File: src/rtl/sht40_measure_sequencer.sv
// sht40_measure_sequencer
//   Drives an I2C master through complete SHT40 measurements: write the measure
//   command, wait out the conversion, read six bytes, split them into temperature
//   and humidity words, and publish the words when their checks pass. The
//   sequencer retries after a NACK, a short read or a CRC mismatch, and gives up
//   with an error pulse once the retries are used up.
//   Optional feature macro: SHT40_CRC_CHECK_EN. When it is defined, each word is
//   checked against its CRC-8 byte. When it is not defined, the CRC bytes are
//   consumed and dropped, crc_err stays 0, and the check always passes.
module sht40_measure_sequencer #(
    parameter logic [6:0]  DEV_ADDR      = 7'h44,
    parameter logic [7:0]  MEAS_CMD      = 8'hFD,
    parameter int unsigned MEAS_WAIT_CYC = 100000,
    parameter int unsigned RETRY_MAX     = 3
) (
    input  logic        clk,
    input  logic        rst_n,
    input  logic        start,
    output logic        busy,
    output logic        done,
    output logic        error,
    output logic [15:0] temp_raw,
    output logic [15:0] hum_raw,
    output logic        crc_err,
    output logic        i2c_req,
    output logic [6:0]  i2c_addr,
    output logic [7:0]  i2c_cmd,
    output logic        i2c_writes,
    output logic [3:0]  i2c_reads,
    input  logic        i2c_byte_vld,
    input  logic [7:0]  i2c_byte,
    input  logic        i2c_done,
    input  logic        i2c_nack
);

    localparam int TW = $clog2(MEAS_WAIT_CYC + 1);
    localparam logic [TW-1:0] T_TERM = TW'(MEAS_WAIT_CYC - 1);
    localparam logic [TW-1:0] T_SAT  = {TW{1'b1}};
    localparam int RW = (RETRY_MAX > 0) ? $clog2(RETRY_MAX + 1) : 1;
    localparam logic [RW-1:0] R_MAX  = RW'(RETRY_MAX);

    typedef enum logic [2:0] {
        IDLE     = 3'd0,
        CMD_REQ  = 3'd1,
        CMD_WAIT = 3'd2,
        CONV     = 3'd3,
        RD_REQ   = 3'd4,
        RD_WAIT  = 3'd5,
        CHECK    = 3'd6,
        RETRY    = 3'd7
    } state_t;

    state_t          state_r;
    logic [TW-1:0]   timer_r;
    logic [2:0]      idx_r;
    logic [RW-1:0]   retry_r;
    logic [15:0]     temp_buf_r;
    logic [15:0]     hum_buf_r;
    logic            byte_take_s;
    logic [2:0]      idx_nx_s;
    logic            crc_ok_s;

    // The device address and the command byte never change.
    assign i2c_addr = DEV_ADDR;
    assign i2c_cmd  = MEAS_CMD;

    // A byte is accepted only while fewer than six bytes are held. Extra bytes are dropped.
    assign byte_take_s = i2c_byte_vld && (idx_r != 3'd6);

    // This is the index after this cycle's byte, if any, is stored. The end-of-transfer test looks at this value.
    always_comb begin
        idx_nx_s = idx_r;
        if (byte_take_s) begin
            idx_nx_s = idx_r + 3'd1;
        end else begin
            idx_nx_s = idx_r;
        end
    end

`ifdef SHT40_CRC_CHECK_EN
    logic [7:0] tcrc_r;
    logic [7:0] hcrc_r;
    logic       crc_err_r;

    // Sensirion CRC-8: polynomial 0x31, init 0xFF, MSB first, no reflection, no final XOR.
    function automatic logic [7:0] crc8_word(input logic [15:0] data);
        logic [7:0] crc;
        crc = 8'hFF;
        for (int i = 15; i >= 0; i--) begin
            if (crc[7] ^ data[i]) begin
                crc = {crc[6:0], 1'b0} ^ 8'h31;
            end else begin
                crc = {crc[6:0], 1'b0};
            end
        end
        return crc;
    endfunction

    // The check passes only when both words match their CRC bytes.
    always_comb begin
        crc_ok_s = (crc8_word(temp_buf_r) == tcrc_r) && (crc8_word(hum_buf_r) == hcrc_r);
    end

    assign crc_err = crc_err_r;
`else
    assign crc_ok_s = 1'b1;
    assign crc_err  = 1'b0;
`endif

    // Measurement sequencer. It holds all state and all registered outputs.
    always_ff @(posedge clk or negedge rst_n) begin
        if (!rst_n) begin
            state_r    <= IDLE;
            busy       <= 1'b0;
            done       <= 1'b0;
            error      <= 1'b0;
            i2c_req    <= 1'b0;
            i2c_writes <= 1'b0;
            i2c_reads  <= 4'd0;
            temp_raw   <= 16'h0000;
            hum_raw    <= 16'h0000;
            timer_r    <= {TW{1'b0}};
            idx_r      <= 3'd0;
            retry_r    <= {RW{1'b0}};
            temp_buf_r <= 16'h0000;
            hum_buf_r  <= 16'h0000;
`ifdef SHT40_CRC_CHECK_EN
            tcrc_r     <= 8'h00;
            hcrc_r     <= 8'h00;
            crc_err_r  <= 1'b0;
`endif
        end else begin
            done    <= 1'b0;
            error   <= 1'b0;
            i2c_req <= 1'b0;
`ifdef SHT40_CRC_CHECK_EN
            crc_err_r <= 1'b0;
`endif
            case (state_r)
                IDLE: begin
                    if (start) begin
                        busy       <= 1'b1;
                        retry_r    <= {RW{1'b0}};
                        i2c_req    <= 1'b1;
                        i2c_writes <= 1'b1;
                        i2c_reads  <= 4'd0;
                        state_r    <= CMD_REQ;
                    end
                end
                CMD_REQ: begin
                    state_r <= CMD_WAIT;
                end
                CMD_WAIT: begin
                    if (i2c_nack) begin
                        state_r <= RETRY;
                    end else if (i2c_done) begin
                        timer_r <= {TW{1'b0}};
                        state_r <= CONV;
                    end
                end
                CONV: begin
                    if (timer_r == T_TERM) begin
                        i2c_req    <= 1'b1;
                        i2c_writes <= 1'b0;
                        i2c_reads  <= 4'd6;
                        idx_r      <= 3'd0;
                        state_r    <= RD_REQ;
                    end else if (timer_r != T_SAT) begin
                        timer_r <= timer_r + {{(TW-1){1'b0}}, 1'b1};
                    end
                end
                RD_REQ: begin
                    state_r <= RD_WAIT;
                end
                RD_WAIT: begin
                    if (byte_take_s) begin
                        case (idx_r)
                            3'd0:    temp_buf_r[15:8] <= i2c_byte;
                            3'd1:    temp_buf_r[7:0]  <= i2c_byte;
                            3'd3:    hum_buf_r[15:8]  <= i2c_byte;
                            3'd4:    hum_buf_r[7:0]   <= i2c_byte;
`ifdef SHT40_CRC_CHECK_EN
                            3'd2:    tcrc_r           <= i2c_byte;
                            3'd5:    hcrc_r           <= i2c_byte;
`endif
                            default: ;
                        endcase
                    end
                    idx_r <= idx_nx_s;
                    if (i2c_nack) begin
                        state_r <= RETRY;
                    end else if (i2c_done) begin
                        state_r <= (idx_nx_s == 3'd6) ? CHECK : RETRY;
                    end
                end
                CHECK: begin
                    if (crc_ok_s) begin
                        temp_raw <= temp_buf_r;
                        hum_raw  <= hum_buf_r;
                        done     <= 1'b1;
                        busy     <= 1'b0;
                        state_r  <= IDLE;
                    end else begin
`ifdef SHT40_CRC_CHECK_EN
                        crc_err_r <= 1'b1;
`endif
                        state_r <= RETRY;
                    end
                end
                RETRY: begin
                    if (retry_r < R_MAX) begin
                        retry_r    <= retry_r + {{(RW-1){1'b0}}, 1'b1};
                        i2c_req    <= 1'b1;
                        i2c_writes <= 1'b1;
                        i2c_reads  <= 4'd0;
                        state_r    <= CMD_REQ;
                    end else begin
                        error   <= 1'b1;
                        busy    <= 1'b0;
                        state_r <= IDLE;
                    end
                end
                default: begin
                    busy    <= 1'b0;
                    state_r <= IDLE;
                end
            endcase
        end
    end

endmodule

File: config.mk
export PLATFORM = asap7
export DESIGN_NAME = sht40_measure_sequencer
export DESIGN_NICKNAME = d
export VERILOG_FILES = /design/src/rtl/sht40_measure_sequencer.sv
export SDC_FILE = /design/constraint.sdc
export NUM_CORES = 1
export LEC_CHECK = 0
export BUFFER_PORTS_ARGS = -buffer_cell BUFx2_ASAP7_75t_R
export CAP_MARGIN = 0
export CORE_ASPECT_RATIO = 0.8
export CORE_MARGIN = 1
export CORE_UTILIZATION = 50
export CORNER = BC
export DETAILED_ROUTE_END_ITERATION = 6
export PLACE_DENSITY = 0.76
export SLEW_MARGIN = 20
export SYNTH_ARGS = -nofsm -noshare
export SYNTH_HDL_FRONTEND = slang
export SYNTH_SLANG_ARGS = --single-unit
File: constraint.sdc
# times in ps, capacitances in fF
create_clock -name clk -period 310 [get_ports clk]
set_clock_uncertainty 10 [all_clocks]
set_input_delay 15.5 -clock clk [delete_from_list [all_inputs] [get_ports clk]]
set_output_delay 15.5 -clock clk [all_outputs]
set_load 3 [all_outputs]
==> impl_metrics.csv, run 1 <==
group,metric,value,unit
drt,ant_nets,0,
yosys,seq_area_frac_synth,0.523,
grt,grt.overflow.total,0,
sta,grt_setup_unrepaired,"no",
yosys,synthTopCellsByArea,"DFFASRHQNx1 52%, OA21x2 7.1%, NAND2x1 6.2%",
run_status,status,"finished, final reports clean",
grt,grt_first_pass_wirelength,2.15,mm
final_layout,drive_gt1_frac,0.281,
final_layout,layout_common_cells,"104 x TIEHIx1, 95 x DFFASRHQNx1, 93 x BUFx2",
final_layout,diodes,0,
clock_tree,clk_latency,49,ps
yosys,synth_area_leader_cell,"DFFASRHQNx1",
sta,worst_pin_slew,111,ps
die,die_y,12.5,um
yosys,synth-xor-area-share,0.00466,
place,port_buffers,52,
power_and_ir_drop,peakVddDrop,6.10,mV
grt,grt_max_degree,68,
yosys,avgSynthCellArea,0.144,um2
clock_tree,cts_tree,"built",
clock_tree,clk_pin_slew,20,ps
sta,setup_viol,0,
drt,wl,1.31,mm
clock_tree,cts_setup_buffers,0,
sta,fmax,3710,MHz
run,cap_violations,0,
yosys,synth-seq-cells,95,
drt,drc,0,
sta,fin_setup_tns,0,ps
hold_path,hp-class,"primary input to asynchronous set/reset pin",
sta,hold_viol,0,
critical_path,critPathKind,"flop to flop",
final_layout,num-fill-cells,720,
drt,drt_pass1_iterations,4,
critical_path,critPathArrivalTime,293,ps
grt,grt_pass1_vias,4529,
grt,grtUsageTotal,0.0883,
clock_tree,root_buffer,"BUFx4",
drt,vias,4829,
place,dpl.hpwl,895,um
die,die_area,189,um2
final_layout,layout_commonest_cell,"TIEHIx1",
sta,drv_slew,0,
clock_tree,clock_path_buffers,2,
clock_tree,cts_resized,0,
yosys,synth_comb_area_leader,"simple AND/OR/NAND/NOR gates",
die,ioPinCount,71,
critical_path,crit_fanout,13,
sta,period_needed,269,ps
yosys,synth_area,68.9,um2
die,core,134,um2
yosys,yosys_warnings,1,
clock_tree,h-tree-depth,3,
drt,drt_iter0_markers,125,
yosys,yosysUniqueCellTypes,35,
drt,wl_per_cell,1.79,um
die,die_width,15.1,um
final_layout,areaGrowthSynthToFinish,18.2,%
clock_tree,clock_sinks,95,
power_and_ir_drop,powerDensity,23200,mW/mm2
sta,maxSlewHeadroom,0.654,
critical_path,crit_required,334,ps
yosys,synth-async-reset-ratio,1.00,
drt,via_per_inst,6.58,
sta,fin_crit_sh,0.869,
die,num_rows,38,
yosys,netlist.area_leader.share,0.523,
power_and_ir_drop,p_leak,39.1,nW
die,initial_core_util,0.514,
clock_tree,cts_inserted_buffers,9,
yosys,yosys.area_share.simple,0.211,
critical_path,start_kind,"flop",
final_layout,fin_nets,668,
yosys,synth-compound-area-share,0.172,
final_layout,postLayoutCoreUtil,0.607,
yosys,synthAdderAreaFrac,0,
yosys,netlist_instances,477,
place,gp_congestion,0.565,
critical_path,cp-end-kind,"flop",
yosys,synthFlopType,"DFFASRHQNx1",
clock_tree,cts_hold_buf,37,
==> stage by stage <==
| stage | power (mW) | area (um2) | setup WS (ps) | std cells | hold WS (ps) |
|---|---|---|---|---|---|
| after global routing | 1.96 | 81.4 | 34.9 | 734 | 0.282 |
| after CTS | 1.89 | 81.3 | 43.7 | 733 | 0.0163 |
| after floorplan | 1.50 | 73.8 | 69.6 | 588 | -11.4 |
| after detailed placement | 1.63 | 77.3 | 47.6 | 681 | 22.4 |
| final | 1.89 | 81.4 | 40.7 | 734 | 0.353 |
| after global placement | 1.62 | 77.3 | 50.8 | 681 | 22.2 |
==> cell families after synthesis <==
kind of cell,count (synthesis)
buffers and inverters,104
and+or+nand+nor,158
xor gates and xnor gates,2
DFF,95
other,2
AOI/OAI and AO/OA,116
==> layout make-up <==
type	count	area, um2	area share
Sequential cell	95	36.0	0.442
Multi-Input combinational cell	276	26.7	0.328
Timing Repair Buffer	98	7.44	0.0913
Tie cell	113	4.94	0.0607
Inverter	61	2.68	0.0330
Tap cell	76	2.22	0.0272
Clock buffer	12	1.14	0.0140
Clock inverter	3	0.248	0.00304
==> flip-flops by register name, summed over array words and instances, names as in the netlist <==
name and count:
timer_r 17, hum_buf_r 16, hum_raw 16, temp_buf_r 16, temp_raw 16, idx_r 3
state_r 3, retry_r 2, busy 1, done 1, error 1, i2c_reads 1
i2c_req 1, i2c_writes 1
==> cells in the mapped netlist, drive strengths merged, types with 6 or more instances <==
master,number
AND2,6
AND3,12
AND4,9
AO21,44
BUF,43
DFFASRHQN,95
INV,61
NAND2,49
NOR2,38
OA21,48
OA211,7
OR3,19
OR4,9
==> power by group <==
part	total [mW]	internal (mW)	switching, mW
clock network	0.238	0.0880	0.150
registers	0.829	0.700	0.129
logic	0.819	0.393	0.426
==> worst max-delay path: stages, from the launching register on <==
cell	delay, ps
DFFASRHQNx1	56
OR5x1	54
OR5x1	44
OA21x2	35
AO21x1	36
AOI22x1	17
==> final timing paths <==
| check | end | slack [ps] | startpoint | depth (start not counted) |
|---|---|---|---|---|
| setup / recovery | timer_r[11]$_DFFE_PN0P_ | 41 | timer_r[1]$_DFFE_PN0P_ | 5 |
| hold / removal | temp_buf_r[11]$_DFFE_PN0P_ | 0.4 | rst_n | 4 |
| setup reg to reg | timer_r[11]$_DFFE_PN0P_ | 41 | timer_r[1]$_DFFE_PN0P_ | 5 |
| hold reg to reg | i2c_reads[1]$_DFFE_PN0P_ | 29 | i2c_reads[1]$_DFFE_PN0P_ | 1 |
| max in group asynchronous | hum_raw[8]$_DFFE_PN0P_ | 255 | rst_n | 4 |
| min in group clk | retry_r[1]$_DFFE_PN0P_ | 2 | start | 5 |
==> routing by layer <==
metal,wire (um),part of all wire,GRT usage,up-vias
M1,-,-,-,1798
M7,0,0,0,-
M4,157,0.12,0.0334,54
M3,632,0.48,0.173,333
M2,473,0.36,0.203,2642
M6,0,0,0,0
M5,48,0.037,0.0252,2
(Power assumes the default switching activity.)
==> run 2: changes to the inputs <==
--- a/config.mk
+++ b/config.mk
@@ -7,8 +7,7 @@
 export LEC_CHECK = 0
 export BUFFER_PORTS_ARGS = -buffer_cell BUFx2_ASAP7_75t_R
 export CAP_MARGIN = 0
-export CORE_ASPECT_RATIO = 0.8
-export CORE_MARGIN = 1
+export CORE_MARGIN = 2
 export CORE_UTILIZATION = 50
 export CORNER = BC
 export DETAILED_ROUTE_END_ITERATION = 6
==> constraint.sdc (replaced) <==
# times in ps, capacitances in fF
create_clock -name clk -period 310 [get_ports clk]
set_clock_uncertainty 10 [all_clocks]
set_input_delay 15.5 -clock clk [delete_from_list [all_inputs] [get_ports clk]]
set_output_delay 15.5 -clock clk [all_outputs]
set_load 2 [all_outputs]
==> run 2 against run 1 <==
  * Sequential power barely moved
  * Critical path type unchanged
  * Fmax up 0.11%
  * Largest cell class unchanged
  * First-iteration DRC count is 53% higher
==> impl_metrics.csv, run 2 (same netlist as run 1, synthesis figures left out) <==
group,metric,value,unit
drt,m2Wirelength,493,um
sta,period_needed,269,ps
die,die_y,15.7,um
drt,ant_nets,0,
sta,hold_viol,0,
grt,grtUsageTotal,0.0682,
place,dp_slack,46.0,ps
critical_path,critPathArrivalTime,292,ps
sta,fin_hold_ws,2.58,ps
final_layout,layout_common_cells,"104 x TIEHIx1, 95 x DFFASRHQNx1, 93 x BUFx2",
clock_tree,h-tree-depth,3,
critical_path,cp-end-kind,"flop",
drt,vias,4769,
critical_path,start_kind,"flop",
final_layout,postLayoutCoreUtil,0.621,
grt,grt_first_pass_wirelength,2.22,mm
clock_tree,clock_sinks,95,
sta,drv_slew,0,
sta,maxSlewHeadroom,0.580,
sta,fin_setup_tns,0,ps
sta,fin_ws,41.0,ps
power_and_ir_drop,peakVddDrop,5.91,mV
final_layout,top_register,"timer_r",
run,cap_violations,0,
sta,fmax,3720,MHz
final_layout,areaGrowthSynthToFinish,19.2,%
sta,setup_viol,0,
run_status,status,"finished, final reports clean",
drt,via_per_inst,6.41,
clock_tree,cts_setup_buffers,0,
clock_tree,cts_tree,"built",
clock_tree,root_buffer,"BUFx4",
final_layout,diodes,0,
final_layout,layout_commonest_cell,"TIEHIx1",
final_layout,largest_reg_flops,17,
grt,grt_pass1_vias,4450,
die,die_width,15.7,um
clock_tree,clk_latency,48,ps
sta,worst_pin_slew,134,ps
critical_path,critPathKind,"flop to flop",
place,place_inst,688,
sta,fin_crit_sh,0.868,
die,ioPinCount,71,
drt,wl,1.37,mm
drt,route.m3.wl,698,um
drt,drt_pass1_iterations,4,
sta,grt_setup_unrepaired,"no",
drt,wl_per_cell,1.83,um
die,num_rows,42,
final_layout,fin_nets,670,
place,gp_congestion,0.535,
clock_tree,clock_path_buffers,2,
clock_tree,cts_inserted_buffers,9,
critical_path,crit_fanout,13,
power_and_ir_drop,p_leak,39.5,nW
drt,drt_iter0_markers,191,
grt,grt_max_degree,59,
die,initial_core_util,0.521,
final_layout,drive_gt1_frac,0.283,
place,dpl.hpwl,938,um
critical_path,crit_required,333,ps
grt,grt.overflow.total,0,
final_layout,stdcell_count,744,
place,port_buffers,52,
drt,drc,0,
drt,dr_wl_m4,127,um
hold_path,hp-class,"primary input to asynchronous set/reset pin",
die,core,132,um2
clock_tree,clk_pin_slew,20,ps
power_and_ir_drop,powerDensity,23200,mW/mm2
final_layout,num-fill-cells,700,
die,die_area,248,um2
-- run 2: changes by cell type in the layout (fill, tap and decap cells not counted) --
| cell | change |
|---|---|
| BUFx12 | +1 |
| BUFx6f | -1 |
| BUFx8 | +3 |
| INVx5 | -1 |
-- run 2: area by class of cell --
type	count	area (um2)	share of cell area
Tap cell	84	2.45	0.0298
Multi-Input combinational cell	276	26.7	0.325
Clock buffer	13	1.68	0.0204
Tie cell	113	4.94	0.0602
Clock inverter	2	0.146	0.00177
Timing Repair Buffer	100	7.51	0.0914
Inverter	61	2.68	0.0327
Sequential cell	95	36.0	0.438
-- run 2: final timing paths --
check,start,endpoint,slack [ps],cells after the start
min reg2reg,i2c_reads[1]$_DFFE_PN0P_,i2c_reads[1]$_DFFE_PN0P_,29,1
max reg2reg,timer_r[3]$_DFFE_PN0P_,timer_r[11]$_DFFE_PN0P_,41,5
max in group asynchronous,rst_n,temp_raw[3]$_DFFE_PN0P_,226,5
min,rst_n,hum_raw[13]$_DFFE_PN0P_,3,5
min in group clk,start,retry_r[1]$_DFFE_PN0P_,3,5
max,timer_r[3]$_DFFE_PN0P_,timer_r[11]$_DFFE_PN0P_,41,5
-- run 2: what timing repair did --
action	4_1_cts	5_1_grt
hold buffers	41	0
gates resized for setup	0	0
endpoints found under the hold margin	84	0
-- run 2: routing by layer --
metal | GRT usage | up-vias | share of wire
M1 | - | 1802 | -
M2 | 0.152 | 2619 | 0.36
M3 | 0.140 | 292 | 0.51
M4 | 0.0169 | 56 | 0.093
M5 | 0.0237 | 0 | 0.034
M6 | 0 | 0 | 0
M7 | 0 | - | 0
-- run 2: report_power, final --
group | internal (mW) | leakage, nW | switching, mW
Combinational | 0.394 | 26.7 | 0.399
Clock | 0.138 | 1.47 | 0.151
Sequential | 0.700 | 11.3 | 0.127
-- run 2: worst max-delay path: stages, from the launching register on --
cell	delay, ps
DFFASRHQNx1	53
OR5x1	55
OR5x1	44
OA21x2	35
AO21x1	36
AOI22x1	18
-- run 2: stage by stage --
step	cell area (um2)	power, mW
floorplan	73.8	1.47
global placement	77.3	1.59
detailed placement	77.3	1.60
CTS	82.2	1.91
global route	82.2	1.98
finish	82.2	1.91
==> run 3: changes to the inputs <==
--- a/config.mk
+++ b/config.mk
@@ -8,10 +8,10 @@
 export BUFFER_PORTS_ARGS = -buffer_cell BUFx2_ASAP7_75t_R
 export CAP_MARGIN = 0
 export CORE_MARGIN = 2
-export CORE_UTILIZATION = 50
+export CORE_UTILIZATION = 30
 export CORNER = BC
 export DETAILED_ROUTE_END_ITERATION = 6
-export PLACE_DENSITY = 0.76
+export PLACE_DENSITY = 0.53
 export SLEW_MARGIN = 20
 export SYNTH_ARGS = -nofsm -noshare
 export SYNTH_HDL_FRONTEND = slang
==> run 3 against run 2 <==
  * Sequential share of layout area down 0.55 points
  * Total power hardly changed
  * Worst hold slack better by 1.1 ps
  * Sequential power is essentially flat
  * Critical endpoint unchanged
  * Setup slack better by 1.1 ps
==> impl_metrics.csv, run 3 (same netlist as run 1, synthesis figures left out) <==
group,metric,value,unit
critical_path,cp-end-kind,"flop",
sta,grt_setup_unrepaired,"no",
hold_path,hp-class,"primary input to flop",
power_and_ir_drop,intPower,1.21,mW
final_layout,num-fill-cells,1113,
drt,drc,0,
drt,drt_iter0_markers,184,
die,die_area,367,um2
drt,drt_pass1_iterations,2,
power_and_ir_drop,pwr-share-seq,0.433,
final_layout,finalInstanceArea,83.2,um2
clock_tree,clk_latency,51,ps
power_and_ir_drop,peakVddDrop,5.61,mV
sta,setup_viol,0,
critical_path,critPathKind,"flop to flop",
drt,vias,4839,
place,gp_congestion,0.523,
sta,drv_slew,0,
sta,maxSlewHeadroom,0.619,
grt,grt.overflow.total,0,
final_layout,largest_reg_flops,17,
grt,grt_max_degree,38,
final_layout,fin_nets,673,
sta,hold_viol,0,
critical_path,reg2reg_depth,5,
die,ioPinCount,71,
power_and_ir_drop,combPwrFrac,0.418,
sta,fin_crit_sh,0.864,
critical_path,crit_required,338,ps
sta,worst_pin_slew,122,ps
power_and_ir_drop,p_leak,39.9,nW
run,cap_violations,0,
die,core,224,um2
clock_tree,cts_setup_buffers,0,
sta,period_needed,268,ps
die,die_y,19.2,um
final_layout,top_register,"timer_r",
final_layout,layout_common_cells,"104 x TIEHIx1, 95 x DFFASRHQNx1, 93 x BUFx2",
sta,fin_hold_ws,3.64,ps
clock_tree,clock_path_buffers,2,
drt,ant_nets,0,
die,die_width,19.2,um
hold_path,min_delay_path_depth,5,
sta,fmax,3730,MHz
place,port_buffers,52,
clock_tree,root_buffer,"BUFx4",
clock_tree,clk_pin_slew,23,ps
run_status,status,"finished, final reports clean",
drt,wl,1.45,mm
grt,use_m4,0.0187,
place,post_dp_cell_area,78.4,um2
grt,grt_first_pass_wirelength,2.31,mm
drt,wl_per_cell,1.88,um
place,dpl.hpwl,1.05,mm
drt,via_per_inst,6.25,
die,initial_core_util,0.308,
grt,use_m3,0.0957,
clock_tree,clock_sinks,95,
final_layout,areaGrowthSynthToFinish,20.8,%
clock_tree,cts_tree,"built",
critical_path,crit_fanout,13,
grt,grtUsageTotal,0.0486,
grt,m2_usage,0.112,
clock_tree,h-tree-depth,3,
clock_tree,cts_inserted_buffers,9,
final_layout,drive_gt1_frac,0.288,
die,num_rows,55,
power_and_ir_drop,sw_frac_of_total,0.366,
power_and_ir_drop,clockPowerShare,0.149,
grt,grt_pass1_vias,4457,
power_and_ir_drop,switchingPower,699,uW
final_layout,diodes,0,
critical_path,start_kind,"flop",
final_layout,layout_commonest_cell,"TIEHIx1",
sta,fin_setup_tns,0,ps
grt,grt.busiest_layer,"M2",
critical_path,critPathArrivalTime,296,ps
power_and_ir_drop,powerDensity,23000,mW/mm2
-- run 3: changes by cell type in the layout (fill, tap and decap cells not counted) --
cell | previous run | this run
INVx4 | 0 | 3
BUFx3 | 5 | 7
BUFx8 | 3 | 1
INVx3 | 2 | 0
INVx5 | 0 | 2
BUFx6f | 2 | 3
-- run 3: critical path, cell delays in order, from the launching register on --
cell,delay (ps)
DFFASRHQNx1,56
OR5x1,55
OR5x1,44
OA21x2,35
AO21x1,35
AOI22x1,17
-- run 3: repair_timing --
action | in CTS | in global routing
endpoints found under the hold margin | 74 | 0
gates resized for setup | 0 | 0
hold buffers | 41 | 0
-- run 3: path summary, 6_finish.rpt --
| path | from | slack [ps] | endpoint |
|---|---|---|---|
| worst max-delay path | timer_r[2]$_DFFE_PN0P_ | 42 | timer_r[11]$_DFFE_PN0P_ |
| worst min-delay path | i2c_byte_vld | 4 | idx_r[1]$_DFFE_PN0P_ |
| worst max register to register | timer_r[2]$_DFFE_PN0P_ | 42 | timer_r[11]$_DFFE_PN0P_ |
| worst min register to register | i2c_reads[1]$_DFFE_PN0P_ | 30 | i2c_reads[1]$_DFFE_PN0P_ |
| min in group asynchronous | rst_n | 6 | timer_r[16]$_DFFE_PN0P_ |
| max in group asynchronous | rst_n | 234 | timer_r[6]$_DFFE_PN0P_ |
-- run 3: layout make-up --
cell class | instances | area [um2] | area share
multi-input combinational | 276 | 26.7 | 0.321
sequential | 95 | 36.0 | 0.433
tie | 113 | 4.94 | 0.0594
tap | 110 | 3.21 | 0.0385
clock buffer | 11 | 1.33 | 0.0159
timing repair buffer | 103 | 7.83 | 0.0941
inverter | 61 | 2.68 | 0.0322
clock inverter | 5 | 0.467 | 0.00561
-- run 3: power groups by stage --
stage / logic (mW) / registers [mW] / clock network [mW]
4_1_cts: 0.805 / 0.829 / 0.291
6_report: 0.798 / 0.828 / 0.285
3_5_place_dp: 0.772 / 0.843 / 0
3_3_place_gp: 0.765 / 0.842 / 0
5_1_grt: 0.845 / 0.839 / 0.303
2_1_floorplan: 0.645 / 0.822 / 0
-- run 3: layer usage --
layer	up-vias	wire [um]	part of all wire
M1	1809	-	-
M2	2728	589	0.41
M3	257	710	0.49
M4	45	118	0.081
M5	0	36	0.025
M6	0	0	0
M7	-	0	0
-- run 3: stage by stage --
| step | util | total power, mW | setup WS, ps | instances |
|---|---|---|---|---|
| 4_1_cts | 0.372 | 1.92 | 44.5 | 774 |
| 6_report | 0.372 | 1.91 | 42.1 | 774 |
| 3_3_place_gp | 0.351 | 1.61 | 48.6 | 717 |
| 5_1_grt | 0.372 | 1.99 | 35.1 | 774 |
| 2_1_floorplan | - | 1.47 | 69.6 | 588 |
| 3_5_place_dp | 0.351 | 1.62 | 46.6 | 717 |
